### config.mk
export PLATFORM = ihp-sg13g2
export DESIGN_NAME = branch_resolver
export DESIGN_NICKNAME = d
export VERILOG_FILES = /design/src/rtl/branch_resolver_pkg.sv /design/src/rtl/branch_pred_fifo.sv /design/src/rtl/branch_resolver.sv
export SDC_FILE = /design/constraint.sdc
export NUM_CORES = 1
export LEC_CHECK = 0
export BUFFER_PORTS_ARGS = -buffer_cell sg13g2_buf_1
export CAP_MARGIN = 20
export CORE_MARGIN = 35
export CORE_UTILIZATION = 53
export DETAILED_ROUTE_END_ITERATION = 8
export PLACE_DENSITY = 0.73
export SYNTH_ARGS = -nofsm -noshare
export SYNTH_HDL_FRONTEND = slang
export SYNTH_HIERARCHICAL = 1
export SYNTH_SLANG_ARGS = --single-unit
### constraint.sdc
create_clock -name clk -period 7.17 [get_ports clk]
set_input_delay 0.3585 -clock clk [delete_from_list [all_inputs] [get_ports clk]]
set_output_delay 0.3585 -clock clk [all_outputs]
set_load 0.01 [all_outputs]
### src/rtl/branch_resolver_pkg.sv
// Shared types for the branch resolver: FSM encodings, in-flight entry layout and
// the mispredict rule.
package branch_resolver_pkg;

  localparam int unsigned PC_W = 32;

  localparam logic [0:0] BR_NORMAL  = 1'b0;
  localparam logic [0:0] BR_RECOVER = 1'b1;

  // Bit layout: taken [64], target [63:32], fallthru [31:0].
  typedef struct packed {
    logic            taken;
    logic [PC_W-1:0] target;
    logic [PC_W-1:0] fallthru;
  } br_entry_t;

  localparam int unsigned ENTRY_W = $bits(br_entry_t);

  function automatic logic is_mispredict(br_entry_t       head,
                                         logic            actual_taken,
                                         logic [PC_W-1:0] actual_target);
    return (head.taken != actual_taken) || (actual_taken && (head.target != actual_target));
  endfunction

endpackage

### src/rtl/branch_pred_fifo.sv
// Small FIFO holding in-flight predictions; supports push and pop in the same
// cycle (also when full) and a synchronous clear that wins over both.
module branch_pred_fifo #(
  parameter int unsigned DEPTH = 4,
  parameter int unsigned WIDTH = 65
) (
  input  logic             clk,
  input  logic             rst_n,
  input  logic             clear,
  input  logic             push,
  input  logic             pop,
  input  logic [WIDTH-1:0] wdata,
  output logic [WIDTH-1:0] rdata,
  output logic             full,
  output logic             empty
);

  localparam int unsigned PtrW = $clog2(DEPTH);

  logic [WIDTH-1:0] mem [DEPTH];
  logic [PtrW-1:0]  wr_ptr_q, rd_ptr_q;
  logic [PtrW:0]    count_q;
  logic             do_push, do_pop;

  assign full    = (count_q == (PtrW+1)'(DEPTH));
  assign empty   = (count_q == '0);
  assign do_pop  = pop & ~empty;
  assign do_push = push & (~full | do_pop);
  assign rdata   = mem[rd_ptr_q];

  always_ff @(posedge clk or negedge rst_n) begin
    if (!rst_n) begin
      wr_ptr_q <= '0;
      rd_ptr_q <= '0;
      count_q  <= '0;
    end else if (clear) begin
      wr_ptr_q <= '0;
      rd_ptr_q <= '0;
      count_q  <= '0;
    end else begin
      if (do_push) wr_ptr_q <= wr_ptr_q + PtrW'(1);
      if (do_pop)  rd_ptr_q <= rd_ptr_q + PtrW'(1);
      count_q <= count_q + (PtrW+1)'(do_push) - (PtrW+1)'(do_pop);
    end
  end

  always_ff @(posedge clk) begin
    if (do_push && !clear) mem[wr_ptr_q] <= wdata;
  end

endmodule

### src/rtl/branch_resolver.sv
// Checks ID-stage predictions against MEM-stage outcomes; on a mismatch issues a
// registered flush/redirect, then ignores wrong-path traffic for a few cycles.
module branch_resolver
  import branch_resolver_pkg::*;
#(
  parameter int unsigned QUEUE_DEPTH    = 4,
  parameter int unsigned RECOVER_CYCLES = 2,
  parameter int unsigned CNT_WIDTH      = 32
) (
  input  logic                 clk,
  input  logic                 rst_n,
  input  logic                 pred_valid,
  input  logic                 pred_taken,
  input  logic [PC_W-1:0]      pred_target,
  input  logic [PC_W-1:0]      pred_fallthru,
  input  logic                 stall,
  input  logic                 resolve_valid,
  input  logic                 actual_taken,
  input  logic [PC_W-1:0]      actual_target,
  output logic                 flush,
  output logic [PC_W-1:0]      redirect_pc,
  output logic                 upd_valid,
  output logic                 upd_taken,
  output logic [CNT_WIDTH-1:0] branch_cnt,
  output logic [CNT_WIDTH-1:0] mispred_cnt,
  output logic                 err_underflow,
  output logic                 err_overflow
);

  localparam int unsigned RcW = (RECOVER_CYCLES > 1) ? $clog2(RECOVER_CYCLES) : 1;
  localparam logic [RcW-1:0] RcLast = RcW'(RECOVER_CYCLES - 1);

  logic [0:0]     state_q, state_d;
  logic [RcW-1:0] rec_cnt_q, rec_cnt_d;
  br_entry_t      head, new_entry;
  logic           fifo_full, fifo_empty;
  logic           normal, accept_pred, accept_res, res_ok, underflow, overflow, mispred;

  assign new_entry = '{taken: pred_taken, target: pred_target, fallthru: pred_fallthru};

  assign normal      = (state_q == BR_NORMAL);
  assign accept_pred = normal & pred_valid & ~stall;
  assign accept_res  = normal & resolve_valid & ~stall;
  assign res_ok      = accept_res & ~fifo_empty;
  assign underflow   = accept_res & fifo_empty;
  assign mispred     = res_ok & is_mispredict(head, actual_taken, actual_target);
  // A same-cycle dequeue frees the slot, so a full queue only overflows without one.
  assign overflow    = accept_pred & fifo_full & ~res_ok;

  branch_pred_fifo #(
    .DEPTH (QUEUE_DEPTH),
    .WIDTH (ENTRY_W)
  ) u_fifo (
    .clk   (clk),
    .rst_n (rst_n),
    .clear (mispred),
    .push  (accept_pred & ~mispred),
    .pop   (res_ok),
    .wdata (new_entry),
    .rdata (head),
    .full  (fifo_full),
    .empty (fifo_empty)
  );

  always_comb begin
    state_d   = state_q;
    rec_cnt_d = rec_cnt_q;
    case (state_q)
      BR_NORMAL: begin
        if (mispred) begin
          state_d   = BR_RECOVER;
          rec_cnt_d = '0;
        end
      end
      BR_RECOVER: begin
        // Advances regardless of stall.
        if (rec_cnt_q == RcLast) state_d = BR_NORMAL;
        else                     rec_cnt_d = rec_cnt_q + RcW'(1);
      end
      default: state_d = BR_NORMAL;
    endcase
  end

  always_ff @(posedge clk or negedge rst_n) begin
    if (!rst_n) begin
      state_q       <= BR_NORMAL;
      rec_cnt_q     <= '0;
      flush         <= 1'b0;
      redirect_pc   <= '0;
      upd_valid     <= 1'b0;
      upd_taken     <= 1'b0;
      branch_cnt    <= '0;
      mispred_cnt   <= '0;
      err_underflow <= 1'b0;
      err_overflow  <= 1'b0;
    end else begin
      state_q   <= state_d;
      rec_cnt_q <= rec_cnt_d;
      flush     <= mispred;
      upd_valid <= res_ok;
      if (res_ok)  upd_taken   <= actual_taken;
      if (mispred) redirect_pc <= actual_taken ? actual_target : head.fallthru;
      if (res_ok && (branch_cnt != '1))   branch_cnt  <= branch_cnt + CNT_WIDTH'(1);
      if (mispred && (mispred_cnt != '1)) mispred_cnt <= mispred_cnt + CNT_WIDTH'(1);
      if (underflow) err_underflow <= 1'b1;
      if (overflow)  err_overflow  <= 1'b1;
    end
  end

endmodule
### ihp-sg13g2_excerpts/config.mk
# From ihp-sg13g2/config.mk (excerpt)
# The design's config.mk overrides what is set with ?=.
export DONT_USE_CELLS += \
sg13g2_lgcp_1 \
sg13g2_sighold \
sg13g2_slgcp_1 \
sg13g2_dfrbp_2
export IO_PLACER_V ?= Metal2
export IO_PLACER_H ?= Metal3
export CORE_MARGIN ?= 17.5
export PLACE_DENSITY ?= 0.65
export MIN_ROUTING_LAYER    ?= Metal2
export MAX_ROUTING_LAYER    ?= Metal5
### ihp-sg13g2_excerpts/tech.lef
# From ihp-sg13g2/lef/sg13g2_tech.lef (excerpt)
LAYER Metal2
  TYPE ROUTING ;
  DIRECTION VERTICAL ;
  PITCH 0.48 ;
  WIDTH 0.20 ;
END Metal2
LAYER Metal3
  TYPE ROUTING ;
  DIRECTION HORIZONTAL ;
  PITCH 0.42 ;
  WIDTH 0.20 ;
END Metal3
LAYER Metal4
  TYPE ROUTING ;
  DIRECTION VERTICAL ;
  PITCH 0.48 ;
  WIDTH 0.20 ;
END Metal4
LAYER Metal5
  TYPE ROUTING ;
  DIRECTION HORIZONTAL ;
  PITCH 0.42 ;
  WIDTH 0.20 ;
END Metal5
# From ihp-sg13g2/lef/sg13g2_stdcell.lef (excerpt)
SITE CoreSite
  CLASS CORE ;
  SIZE 0.48 BY 3.78 ;
END CoreSite
### ihp-sg13g2_excerpts/setRC.tcl
# From ihp-sg13g2/setRC.tcl (excerpt)
# Resistance in kohm and capacitance in pF, per um of wire. Final timing uses extracted values instead.
set_layer_rc -layer Metal2 -resistance 2.53519E-03 -capacitance 1.69121E-04
set_layer_rc -layer Metal3 -resistance 1.54329E-03 -capacitance 1.82832E-04
set_layer_rc -layer Metal4 -resistance 6.31424E-04 -capacitance 1.66454E-04
set_layer_rc -layer Metal5 -resistance 6.84051E-04 -capacitance 8.57431E-05
set_wire_rc -signal -resistance 2.07259E-03 -capacitance 1.73072E-04
set_wire_rc -clock -resistance 2.48603E-03 -capacitance 1.44812E-04
### ihp-sg13g2_excerpts/cells.lib
/* Excerpt of the cell library that the flow read, with its values unchanged. Cells: for some kinds
   of gate, the type with the most total area after synthesis of run 1. Some cells of the worst
   setup path after layout of run 1 are included. Some of that path's arcs have their delay table,
   with only the index points near the path's slews and loads. Where several tables fit an arc's
   edges, the slowest sets its delay; tables that set no delay on this path are left out. The other
   tables are samples, cut to their first index points. Other cells, attributes and tables are
   omitted. */
/* ihp-sg13g2/lib/sg13g2_stdcell_typ_1p20V_25C.lib */
library (sg13g2_stdcell_typ_1p20V_25C) {
  delay_model : table_lookup;
  capacitive_load_unit (1,pf);
  leakage_power_unit : "1pW";
  time_unit : "1ns";
  voltage_unit : "1V";
  nom_temperature : 25;
  nom_voltage : 1.2;
  operating_conditions (sg13g2_stdcell_typ_1p20V_25C) {
    process : 1;
    temperature : 25;
    voltage : 1.2;
  }
  power_lut_template (POWER_7x7ds1) {
    variable_1 : input_transition_time;
    variable_2 : total_output_net_capacitance;
  }
  lu_table_template (TIMING_DELAY_7x7ds1) {
    variable_1 : input_net_transition;
    variable_2 : total_output_net_capacitance;
  }
  power_lut_template (passive_POWER_7x1ds1) {
    variable_1 : input_transition_time;
  }
  cell (sg13g2_and3_1) {
    area : 12.7008;
    pin (X) {
      direction : "output";
      function : "(A*B*C)";
      max_capacitance : 0.3;
      timing () {
        related_pin : "C";
        timing_sense : positive_unate;
        timing_type : combinational;
        cell_rise (TIMING_DELAY_7x7ds1) {
          index_1 ("0.174, 0.3294");
          index_2 ("0.0234, 0.039, 0.0648");
          values ( \
            "0.230248, 0.274508, 0.346346", \
            "0.264937, 0.309197, 0.381143" \
          );
        }
      }
    }
    pin (A) {
      direction : "input";
      capacitance : 0.00253572;
    }
    pin (B) {
      direction : "input";
      capacitance : 0.00251441;
    }
    pin (C) {
      direction : "input";
      capacitance : 0.00252248;
    }
  }
  cell (sg13g2_buf_1) {
    area : 7.2576;
    pin (X) {
      direction : "output";
      function : "A";
      max_capacitance : 0.3;
      timing () {
        related_pin : "A";
        timing_sense : positive_unate;
        timing_type : combinational;
        cell_fall (TIMING_DELAY_7x7ds1) {
          index_1 ("0.0186, 0.0966, 0.174, 0.3294, 0.6408");
          index_2 ("0.0234, 0.039, 0.0648");
          values ( \
            "0.107891, 0.142774, 0.200168", \
            "0.142136, 0.177085, 0.234525", \
            "0.163464, 0.198522, 0.256115", \
            "0.194589, 0.229552, 0.287209", \
            "0.237272, 0.27227, 0.32979" \
          );
        }
      }
    }
    pin (A) {
      direction : "input";
      capacitance : 0.00226339;
    }
  }
  cell (sg13g2_buf_8) {
    area : 23.5872;
    cell_leakage_power : 692.69;
    pin (X) {
      direction : "output";
      function : "A";
      max_capacitance : 2.4;
    }
    pin (A) {
      direction : "input";
      capacitance : 0.00856578;
    }
  }
  cell (sg13g2_dfrbpq_1) {
    area : 48.9888;
    cell_leakage_power : 510.516;
    pin (Q) {
      direction : "output";
      function : "IQ";
      max_capacitance : 0.3;
      timing () {
        related_pin : "CLK";
        timing_sense : non_unate;
        timing_type : rising_edge;
        cell_rise (TIMING_DELAY_7x7ds1) {
          index_1 ("0.0186, 0.0966, 0.174");
          index_2 ("0.039, 0.0648, 0.108");
          values ( \
            "0.264872, 0.336742, 0.456284", \
            "0.303134, 0.374646, 0.494267", \
            "0.328671, 0.400172, 0.519756" \
          );
        }
      }
    }
    pin (CLK) {
      direction : "input";
      capacitance : 0.00276968;
      internal_power () {
        rise_power (passive_POWER_7x1ds1) {
          index_1 ("0.0186, 0.0966, 0.174");
          values ( \
            "0.0110468, 0.0106605, 0.0106869" \
          );
        }
      }
    }
    pin (D) {
      direction : "input";
      capacitance : 0.00141962;
    }
    pin (RESET_B) {
      direction : "input";
      capacitance : 0.00508666;
    }
    ff (IQ,IQN) {
      clear : "RESET_B'";
      clocked_on : "CLK";
      next_state : "D";
    }
  }
  cell (sg13g2_mux2_1) {
    area : 18.144;
    cell_leakage_power : 246.339;
    pin (X) {
      direction : "output";
      function : "(!S*A0)+(S*A1)";
      max_capacitance : 0.3;
      internal_power () {
        related_pin : "S";
        rise_power (POWER_7x7ds1) {
          index_1 ("0.0186, 0.0966");
          index_2 ("0.001, 0.0234, 0.039");
          values ( \
            "0.00907677, 0.00945737, 0.00948487", \
            "0.00898543, 0.00934673, 0.00940513" \
          );
        }
      }
    }
    pin (A0) {
      direction : "input";
      capacitance : 0.00278055;
    }
    pin (A1) {
      direction : "input";
      capacitance : 0.00288461;
    }
    pin (S) {
      direction : "input";
      capacitance : 0.00505031;
    }
  }
  cell (sg13g2_mux4_1) {
    area : 38.1024;
    pin (X) {
      direction : "output";
      function : "(A0*(!S0*!S1))+(A1*(S0*!S1))+(A2*(!S0*S1))+(A3*(S0*S1))";
      max_capacitance : 0.3;
      timing () {
        related_pin : "S0";
        timing_sense : negative_unate;
        timing_type : combinational;
        when : "(A2 * !A3 * S1)";
        cell_fall (TIMING_DELAY_7x7ds1) {
          index_1 ("0.0966, 0.174, 0.3294, 0.6408");
          index_2 ("0.001, 0.0234, 0.039");
          values ( \
            "0.234428, 0.315231, 0.355565", \
            "0.259685, 0.3404, 0.380296", \
            "0.296848, 0.377372, 0.417106", \
            "0.352369, 0.433161, 0.472763" \
          );
        }
      }
    }
    pin (A0) {
      direction : "input";
      capacitance : 0.0027824;
    }
    pin (A1) {
      direction : "input";
      capacitance : 0.00275974;
    }
    pin (A2) {
      direction : "input";
      capacitance : 0.00278105;
    }
    pin (A3) {
      direction : "input";
      capacitance : 0.00284281;
    }
    pin (S0) {
      direction : "input";
      capacitance : 0.00824878;
    }
    pin (S1) {
      direction : "input";
      capacitance : 0.00501805;
    }
  }
  cell (sg13g2_nand4_1) {
    area : 10.8864;
    pin (Y) {
      direction : "output";
      function : "!(A*B*C*D)";
      max_capacitance : 0.3;
      timing () {
        related_pin : "A";
        timing_sense : negative_unate;
        timing_type : combinational;
        cell_fall (TIMING_DELAY_7x7ds1) {
          index_1 ("0.0966, 0.174, 0.3294");
          index_2 ("0.001, 0.0234, 0.039");
          values ( \
            "0.0832838, 0.269501, 0.392465", \
            "0.101703, 0.302745, 0.426483", \
            "0.128065, 0.362824, 0.492718" \
          );
        }
      }
    }
    pin (A) {
      direction : "input";
      capacitance : 0.00287103;
    }
    pin (B) {
      direction : "input";
      capacitance : 0.00301034;
    }
    pin (C) {
      direction : "input";
      capacitance : 0.00302907;
    }
    pin (D) {
      direction : "input";
      capacitance : 0.00299934;
    }
  }
  cell (sg13g2_nor2_1) {
    area : 7.2576;
    pin (Y) {
      direction : "output";
      function : "!(A+B)";
      max_capacitance : 0.3;
      timing () {
        related_pin : "A";
        timing_sense : negative_unate;
        timing_type : combinational;
        cell_rise (TIMING_DELAY_7x7ds1) {
          index_1 ("0.0186, 0.0966");
          index_2 ("0.001, 0.0234");
          values ( \
            "0.0419479, 0.172917", \
            "0.0656106, 0.20404" \
          );
        }
      }
    }
    pin (A) {
      direction : "input";
      capacitance : 0.00304068;
    }
    pin (B) {
      direction : "input";
      capacitance : 0.00291906;
    }
  }
  cell (sg13g2_xnor2_1) {
    area : 14.5152;
    cell_leakage_power : 194.767;
    pin (Y) {
      direction : "output";
      function : "!(A^B)";
      max_capacitance : 0.3;
      timing () {
        related_pin : "B";
        timing_sense : non_unate;
        timing_type : combinational;
        cell_rise (TIMING_DELAY_7x7ds1) {
          index_1 ("0.0186, 0.0966");
          index_2 ("0.0234, 0.039, 0.0648");
          values ( \
            "0.18021, 0.270233, 0.418857", \
            "0.216223, 0.306536, 0.455278" \
          );
        }
      }
    }
    pin (A) {
      direction : "input";
      capacitance : 0.00562179;
    }
    pin (B) {
      direction : "input";
      capacitance : 0.00508831;
    }
  }
}
# [The excerpt's cells in the synthesized netlist of run 1]
[synth_cell_usage] cell_type="dfrbpq_1" n=370 total_area_um2=18125.9
[synth_cell_usage] cell_type="mux2_1" n=329 total_area_um2=5969.4
[synth_cell_usage] cell_type="mux4_1" n=65 total_area_um2=2476.7
[synth_cell_usage] cell_type="xnor2_1" n=65 total_area_um2=943.5
[synth_cell_usage] cell_type="buf_8" n=22 total_area_um2=518.9
[synth_cell_usage] cell_type="nand4_1" n=34 total_area_um2=370.1
[synth_cell_usage] cell_type="nor2_1" n=24 total_area_um2=174.2
[synth_cell_usage] cell_type="buf_1" n=21 total_area_um2=152.4
[synth_cell_usage] cell_type="and3_1" n=10 total_area_um2=127.0
[synth_cell_usage] cell_type="other types (28)" n=244 total_area_um2=2690.7
[synth_cell_usage] cell_type="total" n=1184 total_area_um2=31548.7

# [Worst setup path after layout of run 1, arc by arc]
# With extracted wires. A load is pins plus wire; the timer also models wire resistance, so a delay can differ from the table's value at that load.
[layout_path_start] path_kind="reg2reg" launch_clock_arrival_ns=0.3173
[layout_arcs] cell_type="dfrbpq_1" arc="CLK->Q" edge_in_out="rise->rise" input_wire_delay_ns=0.0000 in_slew_ns=0.0249 fanout=7 load_cap_pF=0.0557 cell_delay_ns=0.3139 t_out_ns=0.6312
[layout_arcs] cell_type="buf_1" arc="A->X" edge_in_out="rise->rise" input_wire_delay_ns=0.0009 in_slew_ns=0.2297 fanout=6 load_cap_pF=0.0666 cell_delay_ns=0.3017 t_out_ns=0.9338
[layout_arcs] cell_type="buf_1" arc="A->X" edge_in_out="rise->rise" input_wire_delay_ns=0.0014 in_slew_ns=0.2750 fanout=6 load_cap_pF=0.0665 cell_delay_ns=0.3109 t_out_ns=1.2461
[layout_arcs] cell_type="buf_1" arc="A->X" edge_in_out="rise->rise" input_wire_delay_ns=0.0008 in_slew_ns=0.2746 fanout=5 load_cap_pF=0.0669 cell_delay_ns=0.3118 t_out_ns=1.5586
[layout_arcs] cell_type="mux4_1" arc="S0->X" edge_in_out="rise->fall" input_wire_delay_ns=0.0011 in_slew_ns=0.2763 fanout=1 load_cap_pF=0.0095 cell_delay_ns=0.3148 t_out_ns=1.8744
[layout_arcs] cell_type="xnor2_1" arc="B->Y" edge_in_out="fall->rise" input_wire_delay_ns=0.0001 in_slew_ns=0.0606 fanout=2 load_cap_pF=0.0241 cell_delay_ns=0.2032 t_out_ns=2.0778
[layout_arcs] cell_type="nand4_1" arc="A->Y" edge_in_out="rise->fall" input_wire_delay_ns=0.0008 in_slew_ns=0.2207 fanout=1 load_cap_pF=0.0065 cell_delay_ns=0.1617 t_out_ns=2.2403
[layout_arcs] cell_type="nor4_2" arc="A->Y" edge_in_out="fall->rise" input_wire_delay_ns=0.0001 in_slew_ns=0.1326 fanout=4 load_cap_pF=0.0206 cell_delay_ns=0.2624 t_out_ns=2.5027
[layout_arcs] cell_type="and3_1" arc="C->X" edge_in_out="rise->rise" input_wire_delay_ns=0.0006 in_slew_ns=0.2296 fanout=6 load_cap_pF=0.0272 cell_delay_ns=0.2532 t_out_ns=2.7565
[layout_arcs] cell_type="nor2_2" arc="B->Y" edge_in_out="rise->fall" input_wire_delay_ns=0.0002 in_slew_ns=0.1243 fanout=8 load_cap_pF=0.0335 cell_delay_ns=0.1120 t_out_ns=2.8686
[layout_arcs] cell_type="nor2_1" arc="A->Y" edge_in_out="fall->rise" input_wire_delay_ns=0.0004 in_slew_ns=0.0856 fanout=4 load_cap_pF=0.0217 cell_delay_ns=0.1889 t_out_ns=3.0580
[layout_arcs] cell_type="nand4_1" arc="A->Y" edge_in_out="rise->fall" input_wire_delay_ns=0.0001 in_slew_ns=0.1962 fanout=6 load_cap_pF=0.0327 cell_delay_ns=0.3854 t_out_ns=3.4435
[layout_arcs] cell_type="buf_1" arc="A->X" edge_in_out="fall->fall" input_wire_delay_ns=0.0006 in_slew_ns=0.3851 fanout=6 load_cap_pF=0.0421 cell_delay_ns=0.2436 t_out_ns=3.6877
[layout_arcs] cell_type="buf_1" arc="A->X" edge_in_out="fall->fall" input_wire_delay_ns=0.0011 in_slew_ns=0.1378 fanout=5 load_cap_pF=0.0289 cell_delay_ns=0.1654 t_out_ns=3.8542
[layout_arcs] cell_type="buf_1" arc="A->X" edge_in_out="fall->fall" input_wire_delay_ns=0.0006 in_slew_ns=0.0961 fanout=7 load_cap_pF=0.0469 cell_delay_ns=0.1940 t_out_ns=4.0488
[layout_arcs] cell_type="buf_1" arc="A->X" edge_in_out="fall->fall" input_wire_delay_ns=0.0006 in_slew_ns=0.1498 fanout=8 load_cap_pF=0.0533 cell_delay_ns=0.2231 t_out_ns=4.2725
[layout_arcs] cell_type="mux2_1" arc="S->X" edge_in_out="fall->rise" input_wire_delay_ns=0.0005 in_slew_ns=0.1696 fanout=1 load_cap_pF=0.0038 cell_delay_ns=0.1771 t_out_ns=4.4501
[layout_capture] arrival_time_ns=4.4501 t_required_ns=7.3696 slack_ns=2.9195

==> results.py, run 1 <==
metrics = {
    "logic_synthesis": {
        "synth.area.top_cells": "dfrbpq_1 57%, mux2_1 19%, mux4_1 7.9%",
        "syn_avg_cell_area_um2": 26.6,
        "synth_largest_area_cell": "dfrbpq_1",
        "ys_types": 37,
        "syn_inst": 1184,
        "syn_area_mm2": 0.0315,
        "synth-seq-cells": 370,
        "ys.warnings.count": 4,
        "synth_ff_type": "dfrbpq_1",
        "synth_top_area_frac": 0.575,
        "ys_seq_area_frac": 0.575,
    },
    "min_path": {
        "hold_path.class": "in -> reg",
        "min_from": "pred_valid",
    },
    "route": {
        "first_pass_iters": 5,
        "wl_um": 60100,
        "num_vias": 10500,
        "ant_nets": 0,
        "wl_metal3_um": 28300,
        "viasPerCell": 6.07,
        "drt_iter0_drc": 512,
        "dr_wl_metal4_um": 554,
        "routedWlPerCell_um": 34.9,
        "metal2_length_um": 31300,
        "drc": 0,
    },
    "floorplanning": {
        "die-area_mm2": 0.0986,
        "start_util": 0.543,
        "core-area_mm2": 0.0581,
        "taps": 0,
        "core.rowCount": 63,
        "die_w_um": 314,
        "ios": 204,
        "die_y_um": 314,
    },
    "timing": {
        "fmax_ghz": 0.235,
        "skew_ns": 0.00997,
        "timing.slew.headroom": 0.764,
        "setup-tns-final_ns": 0,
        "drv_fanout": 0,
        "setup_violations": 0,
        "period_minus_slack_ns": 4.25,
        "worstMarginPinSlew_ns": 0.593,
        "rsz0062_at_grt": "false",
        "drv_slew": 0,
        "hold_ws_ns": 0.224,
        "period_share": 0.593,
        "hold_violations": 0,
    },
    "placed_design": {
        "place_area_mm2": 0.0344,
        "dp_cells": 1667,
        "io_buffer_count": 203,
        "dpl.hpwl_um": 48300,
        "gp_congestion": 0.559,
    },
    "clocking": {
        "postCtsSetupBuffers": 0,
        "clk_pin_slew_ns": 0.03,
        "ctsResizeCount": 0,
        "cts.sinks": 370,
        "cts-root-buf": "buf_8",
        "ctsHoldBuffers": 0,
        "cts_tree": "built",
        "htreeDepth": 3,
        "numCtsBuffers": 56,
        "clk_latency_ns": 0.32,
        "cts_max_path_buffers": 3,
    },
    "worst_setup_path": {
        "critPathMaxFanout": 8,
        "cpMostUsedCell": "buf_1",
        "worstSetupPathType": "reg -> reg",
        "end_kind": "flop",
        "max_stage_delay_ns": 0.39,
        "crit_start": "u_fifo/rd_ptr_q[0]",
        "reg2regPathDepth": 16,
        "worst_ep_required_time_ns": 7.37,
        "r2r-start": "u_fifo/rd_ptr_q[0]",
        "ff2ff_setup_slack_ns": 2.92,
        "r2r-end": "u_fifo/mem[3][0]",
        "slowest_stage": "nand4_1",
        "crit_chain": "buf_1 -> buf_1 -> buf_1 -> mux4_1 -> xnor2_1 -> nand4_1 -> nor4_2 -> and3_1 -> nor2_2 -> nor2_1 -> nand4_1 -> buf_1 -> buf_1 -> buf_1 -> buf_1 -> mux2_1",
        "endpoint": "u_fifo/mem[3][0]",
        "arrival_ns": 4.45,
        "startpoint_type": "flop",
    },
    "final_layout": {
        "fin_area_mm2": 0.0368,
        "layout-area-overhead-vs-synth_pct": 16.7,
        "antenna_cells": 0,
        "final_util": 0.634,
        "multiInputGateArea_mm2": 0.0121,
        "nNetsFinal": 1828,
        "fin_cells": 1725,
        "drive_gt1_frac": 0.0388,
        "seq_area_mm2": 0.0181,
        "nFillCells": 2672,
    },
    "power_and_ir_drop": {
        "leakagePower_uw": 1.59,
        "vdd_drop_max_mv": 4.66,
        "power.density_mw_per_mm2": 206,
    },
    "grt": {
        "antenna_found_initial": 0,
        "grt-ovfl-total": 0,
        "track_usage": 0.0775,
        "grt_pass1_wl_um": 87800,
        "first_global_vias": 11500,
        "grt_max_degree": 9,
    },
    "outcome": {
        "status": "finished clean",
    },
    "flow_run": {
        "drv_cap": 0,
    },
}
==> synthesized netlist by cell type, types with 10 or more instances <==
master,instances
and3_1,10
xor2_1,21
buf_8,22
buf_1,21
nand4_1,34
buf_2,20
inv_1,18
and2_1,11
nor2_1,24
xnor2_1,65
a21oi_1,11
mux2_1,329
mux4_1,65
nor3_1,21
nand2_1,29
nand3_1,24
nor4_1,12
dfrbpq_1,370
and4_1,16
==> cell families (layout without fill, tap and decap cells) <==
| logic type | after synthesis | in the layout | synth area share |
|---|---|---|---|
| buffers and inverters | 97 | 379 | 0.0429 |
| flip-flops | 370 | 370 | 0.575 |
| XOR/XNOR | 86 | 86 | 0.0396 |
| AND/OR/NAND/NOR | 215 | 215 | 0.0681 |
| multiplexers | 394 | 394 | 0.268 |
| other | 1 | 260 | 0.000230 |
| AO/OA/AOI/OAI | 21 | 21 | 0.00696 |
==> placed cells by master, fill, tap and decap left out, drive strengths merged, types with 13 or more instances in the layout <==
cell,n
nor3,23
buf,359
nand2,29
nor4,13
xnor2,65
nor2,27
xor2,21
nand3,24
mux4,65
tiehi,260
inv,20
and4,16
dfrbpq,370
nand4,34
mux2,329
==> critical path, delay by kind of cell (launching register included) <==
| kind | cells | cell delay [ns] |
|---|---|---|
| flip-flops | 1 | 0.31 |
| XOR/XNOR | 1 | 0.20 |
| multiplexers | 2 | 0.49 |
| AND/OR/NAND/NOR | 6 | 1.36 |
| buffers and inverters | 7 | 1.74 |
==> cell type report <==
cell class	count	share of cell area
Multi-Input combinational cell	716	0.328
Inverter	20	0.00306
Tie cell	260	0.0513
Clock buffer	58	0.0662
Timing Repair Buffer	301	0.0594
Sequential cell	370	0.492
==> through the flow <==
stage	setup slack [ns]	power [uW]
after floorplan	4.34	5520
after global placement	3.06	5900
after detailed placement	2.96	5950
after CTS	2.91	7620
after global routing	2.64	7850
final	2.92	7580
==> where the power goes <==
group / switching, uW / internal (uW)
Sequential: 312 / 3960
Clock: 585 / 1080
Combinational: 631 / 1010
Total: 1530 / 6050
==> how the worst min path moves through the flow <==
stage	to	slack, ns	cells past startpoint
after floorplan	rec_cnt_q	0.27	2
after global placement	err_underflow	0.27	1
after detailed placement	err_underflow	0.28	1
after CTS	err_underflow	0.19	3
after global routing	err_underflow	0.19	3
final	err_overflow	0.22	3
==> registers in the layout (all words and copies together) (netlist names), 2 cells and up <==
register,cells
redirect_pc,32
u_fifo/wr_ptr_q,2
u_fifo/mem,260
u_fifo/count_q,3
u_fifo/rd_ptr_q,2
mispred_cnt,32
branch_cnt,32
==> metal layers <==
layer	part of all wire	track usage	vias up
Metal1	-	-	5522
Metal2	0.52	0.182	4857
Metal3	0.47	0.132	92
Metal4	0.0092	0.000344	2
Metal5	0.00012	0	-
Power figures use the tool's default switching activity.
==> inputs of run 2 (changes only) <==
==> constraint.sdc (replaced) <==
create_clock -name clk -period 4.2 [get_ports clk]
set_input_delay 0.21 -clock clk [delete_from_list [all_inputs] [get_ports clk]]
set_output_delay 0.21 -clock clk [all_outputs]
set_load 0.01 [all_outputs]
==> results.py, run 2 (same netlist as run 1, synthesis figures left out) <==
metrics = {
    "final_layout": {
        "nNetsFinal": 1837,
        "antenna_cells": 0,
        "nFillCells": 2646,
        "layout-area-overhead-vs-synth_pct": 16.9,
        "largest_reg_flops": 260,
        "drive_gt1_frac": 0.0444,
        "layout_commonest_cell": "dfrbpq_1",
        "largest-register": "u_fifo/mem",
        "final_cell_mix": "370 x dfrbpq_1, 329 x mux2_1, 300 x buf_1",
        "fin_cells": 1734,
    },
    "timing": {
        "setup-tns-final_ns": 0,
        "skew_ns": 0.0126,
        "drv_slew": 0,
        "worstMarginPinSlew_ns": 0.469,
        "drv_fanout": 0,
        "period_minus_slack_ns": 3.51,
        "setup_violations": 0,
        "period_share": 0.836,
        "fmax_ghz": 0.285,
        "hold_violations": 0,
        "rsz0062_at_grt": "false",
        "timing.slew.headroom": 0.813,
    },
    "worst_setup_path": {
        "max_stage_delay_ns": 0.32,
        "worstSetupPathType": "reg -> reg",
        "end_kind": "flop",
        "crit_chain": "buf_1 -> buf_2 -> mux4_1 -> xnor2_1 -> nand4_1 -> nor4_2 -> and3_1 -> nor2_2 -> nor2_1 -> buf_1 -> nand4_1 -> buf_1 -> buf_1 -> buf_1 -> mux2_1",
        "critPathBufInv": 6,
        "cpMostUsedCell": "buf_1",
        "worst_ep_required_time_ns": 4.40,
        "slowest_stage": "buf_1",
        "crit_family": "buffers and inverters",
        "arrival_ns": 3.71,
        "startpoint_type": "flop",
        "critPathMaxFanout": 8,
    },
    "route": {
        "metal2_length_um": 31000,
        "drt_iter0_drc": 452,
        "num_vias": 10500,
        "ant_nets": 0,
        "wl_metal3_um": 28900,
        "wl_um": 61000,
        "dr_wl_metal4_um": 1040,
        "routedWlPerCell_um": 35.2,
        "drc": 0,
        "first_pass_iters": 4,
        "viasPerCell": 6.07,
    },
    "placed_design": {
        "gp_congestion": 0.563,
        "dpl.hpwl_um": 49100,
        "dp_cells": 1676,
        "io_buffer_count": 203,
    },
    "grt": {
        "grt_max_degree": 9,
        "first_global_vias": 11700,
        "grt-ovfl-total": 0,
        "track_usage": 0.0793,
        "antenna_found_initial": 0,
        "grt_pass1_wl_um": 89800,
    },
    "min_path": {
        "hold_path.class": "in -> reg",
    },
    "floorplanning": {
        "ios": 204,
        "core-area_mm2": 0.0581,
        "die_y_um": 314,
        "core.rowCount": 63,
        "die-area_mm2": 0.0986,
        "taps": 0,
        "die_w_um": 314,
        "start_util": 0.543,
    },
    "clocking": {
        "ctsHoldBuffers": 0,
        "numCtsBuffers": 56,
        "cts-root-buf": "buf_8",
        "cts_max_path_buffers": 3,
        "cts.sinks": 370,
        "htreeDepth": 3,
        "postCtsSetupBuffers": 0,
        "clk_pin_slew_ns": 0.03,
        "cts_tree": "built",
        "clk_latency_ns": 0.32,
        "ctsResizeCount": 0,
    },
    "power_and_ir_drop": {
        "vdd_drop_max_mv": 13.6,
        "power.density_mw_per_mm2": 352,
        "leakagePower_uw": 1.59,
    },
    "flow_run": {
        "drv_cap": 0,
    },
    "outcome": {
        "status": "finished clean",
    },
}
run 2: layout make-up:
class	instances	area [um2]	area share
Clock buffer	58	2430	0.0660
Inverter	20	112	0.00305
Multi-Input combinational cell	716	12100	0.327
Sequential cell	370	18100	0.491
Tie cell	260	1890	0.0512
Timing Repair Buffer	310	2270	0.0615
run 2: worst min-delay path: cells and delay by family:
kind                   cells  cell delay (ns)
and+or+nand+nor            2             0.09
buffers and inverters      1             0.06
run 2: path summary, 6_finish.rpt:
check                                    from  cells after the start                end  slack (ns)
max reg2reg                u_fifo/rd_ptr_q[0]                     15  u_fifo/mem[2][14]        0.69
max                        u_fifo/rd_ptr_q[0]                     15  u_fifo/mem[2][14]        0.69
min reg2reg                     err_underflow                      1      err_underflow        0.28
min in group asynchronous               rst_n                      1      branch_cnt[6]        0.23
max in group asynchronous               rst_n                      5     redirect_pc[0]        2.94
min                             resolve_valid                      3      err_underflow        0.08
run 2: per-layer routing:
| layer | share of wire | vias to the layer above | GRT usage |
|---|---|---|---|
| Metal5 | 0 | - | 0 |
| Metal4 | 0.017 | 0 | 0.00348 |
| Metal3 | 0.47 | 129 | 0.137 |
| Metal2 | 0.51 | 4865 | 0.182 |
| Metal1 | - | 5529 | - |
run 2: where the power goes:
group / total, uW / switching, uW / internal, uW
sequential: 7280 / 528 / 6750
clock: 2850 / 1010 / 1840
combinational: 2850 / 1110 / 1740
total: 13000 / 2650 / 10300
run 2: stage by stage:
| stage | area (um2) | total power [uW] | utilization | hold slack (ns) | setup WS (ns) |
|---|---|---|---|---|---|
| global route | 36900 | 13400 | 0.635 | 0.0497 | 0.421 |
| CTS | 36900 | 13000 | 0.635 | 0.0471 | 0.684 |
| floorplan | 33400 | 9430 | - | 0.273 | 1.37 |
| detailed placement | 34500 | 10200 | 0.593 | 0.275 | 0.719 |
| finish | 36900 | 13000 | 0.635 | 0.0754 | 0.688 |
| global placement | 34500 | 10100 | 0.593 | 0.271 | 0.863 |
==> inputs of run 3 (changes only) <==
--- a/config.mk
+++ b/config.mk
@@ -10,7 +10,7 @@
 export CORE_MARGIN = 35
 export CORE_UTILIZATION = 53
 export DETAILED_ROUTE_END_ITERATION = 8
-export PLACE_DENSITY = 0.73
+export PLACE_DENSITY = 0.76
 export SYNTH_ARGS = -nofsm -noshare
 export SYNTH_HDL_FRONTEND = slang
 export SYNTH_HIERARCHICAL = 1
==> constraint.sdc (replaced) <==
create_clock -name clk -period 3.13 [get_ports clk]
set_input_delay 0.1565 -clock clk [delete_from_list [all_inputs] [get_ports clk]]
set_output_delay 0.1565 -clock clk [all_outputs]
set_load 0.01 [all_outputs]
==> results.py, run 3 (same netlist as run 1, synthesis figures left out) <==
metrics = {
    "grt": {
        "grt-ovfl-total": 0,
        "grt_pass1_wl_um": 90100,
        "grt_max_degree": 9,
        "antenna_found_initial": 0,
        "first_global_vias": 11600,
        "use_metal4": 0.00172,
        "grtUsagemetal3": 0.136,
        "track_usage": 0.0796,
        "use_metal2": 0.185,
        "busiest_layer": "Metal2",
    },
    "final_layout": {
        "layout-area-overhead-vs-synth_pct": 17.7,
        "final_cell_mix": "370 x dfrbpq_1, 329 x mux2_1, 288 x buf_1",
        "final_util": 0.640,
        "drive_gt1_frac": 0.0562,
        "layout_commonest_cell": "dfrbpq_1",
        "largest_reg_flops": 260,
        "nNetsFinal": 1847,
        "antenna_cells": 0,
        "largest-register": "u_fifo/mem",
    },
    "route": {
        "metal2_length_um": 31600,
        "num_vias": 10600,
        "wl_metal3_um": 29000,
        "first_pass_iters": 5,
        "viasPerCell": 6.10,
        "ant_nets": 0,
        "drt_iter0_drc": 478,
        "routedWlPerCell_um": 35.4,
        "dr_wl_metal4_um": 1060,
        "drc": 0,
        "wl_um": 61700,
    },
    "power_and_ir_drop": {
        "vdd_drop_max_mv": 9.84,
        "power.density_mw_per_mm2": 469,
        "leakagePower_uw": 1.59,
    },
    "timing": {
        "hold_violations": 0,
        "setup-tns-final_ns": 0,
        "drv_slew": 0,
        "skew_ns": 0.00812,
        "period_share": 0.952,
        "worstMarginPinSlew_ns": 0.453,
        "setup_violations": 0,
        "timing.slew.headroom": 0.819,
        "period_minus_slack_ns": 2.98,
        "fmax_ghz": 0.335,
        "drv_fanout": 0,
    },
    "floorplanning": {
        "ios": 204,
        "core.rowCount": 63,
        "die-area_mm2": 0.0986,
        "start_util": 0.543,
        "taps": 0,
        "core-area_mm2": 0.0581,
        "die_y_um": 314,
        "die_w_um": 314,
    },
    "clocking": {
        "htreeDepth": 3,
        "cts-root-buf": "buf_8",
        "clk_pin_slew_ns": 0.03,
        "numCtsBuffers": 56,
        "cts_tree": "built",
        "cts_max_path_buffers": 3,
        "cts.sinks": 370,
        "clk_latency_ns": 0.32,
    },
    "worst_setup_path": {
        "end_kind": "flop",
        "cpMostUsedCell": "buf_1",
        "max_stage_delay_ns": 0.29,
        "worstSetupPathType": "reg -> reg",
        "arrival_ns": 3.19,
        "startpoint_type": "flop",
        "crit_chain": "buf_2 -> buf_1 -> mux4_1 -> xnor2_1 -> nand4_1 -> nor3_2 -> and3_2 -> nor2_2 -> nor2_1 -> buf_1 -> nand4_1 -> buf_2 -> buf_1 -> mux2_1",
        "slowest_stage": "mux4_1",
        "worst_ep_required_time_ns": 3.33,
        "critPathMaxFanout": 8,
    },
    "placed_design": {
        "dpl.hpwl_um": 49200,
        "gp_congestion": 0.565,
        "io_buffer_count": 203,
    },
    "outcome": {
        "status": "finished clean",
    },
    "flow_run": {
        "drv_cap": 0,
    },
    "min_path": {
        "hold_path.class": "in -> reg",
    },
}
[run 3: cell count changes in the layout (fill, tap and decap cells not counted)]
cell           previous run  this run
buf_4                     0         4
buf_1                   300       288
dlygate4sd3_1             0         2
buf_8                     9        16
and3_1                   10         9
and3_2                    0         1
buf_2                    10        19
[run 3: report_power, final]
group | internal [uW] | switching, uW
clock network | 2470 | 1340
registers | 9060 | 718
logic | 2380 | 1460
[run 3: worst paths after layout]
path / cells past startpoint / to / start / slack [ns]
worst max-delay path: 14 / u_fifo/mem[2][58] / u_fifo/rd_ptr_q[0] / 0.15
worst min-delay path: 2 / u_fifo/mem[3][60] / pred_target[28] / 0.06
worst max register to register: 14 / u_fifo/mem[2][58] / u_fifo/rd_ptr_q[0] / 0.15
worst min register to register: 1 / err_overflow / err_overflow / 0.28
max in group asynchronous: 5 / redirect_pc[30] / rst_n / 2.02
min in group asynchronous: 1 / branch_cnt[4] / rst_n / 0.10
[run 3: timing repair]
item                                   CTS  global route
hold buffers                             2             0
setup buffers                            0             1
gates resized for setup                  0             5
setup endpoints to repair                0            81
endpoints found under the hold margin    2             0
[run 3: worst max-delay path: cells and delay by family (launching register included)]
family / cells / cell delay, ns
xor+xnor: 1 / 0.08
simple gates: 6 / 1.10
flops: 1 / 0.18
mux: 2 / 0.48
buf+inv: 5 / 1.01
[run 3: layout make-up]
class                   instances  area, um2
clock buffers                  58       2430
fillers                      2579      20900
inverters                      20        112
multi-input cells             716      12100
flip-flops and latches        370      18100
tie cells                     260       1890
repair buffers                320       2520
[run 3: metal layers]
layer   vias to the layer above  share of wire
Metal5                        -       0.000032
Metal4                        2          0.017
Metal3                      121           0.47
Metal2                     4975           0.51
Metal1                     5547              -
[run 3: metrics by stage]
stage | setup WS (ns) | cell area (um2) | hold slack [ns] | power [uW] | std cells
2_1_floorplan | 0.301 | 33400 | 0.254 | 12700 | 1443
3_3_place_gp | 0.257 | 34700 | 0.271 | 13600 | 1683
3_5_place_dp | 0.134 | 34700 | 0.272 | 13700 | 1683
4_1_cts | 0.136 | 37100 | 0.0327 | 17500 | 1743
5_1_grt | -0.00975 | 37100 | 0.0245 | 18000 | 1744
6_report | 0.149 | 37100 | 0.0647 | 17400 | 1744
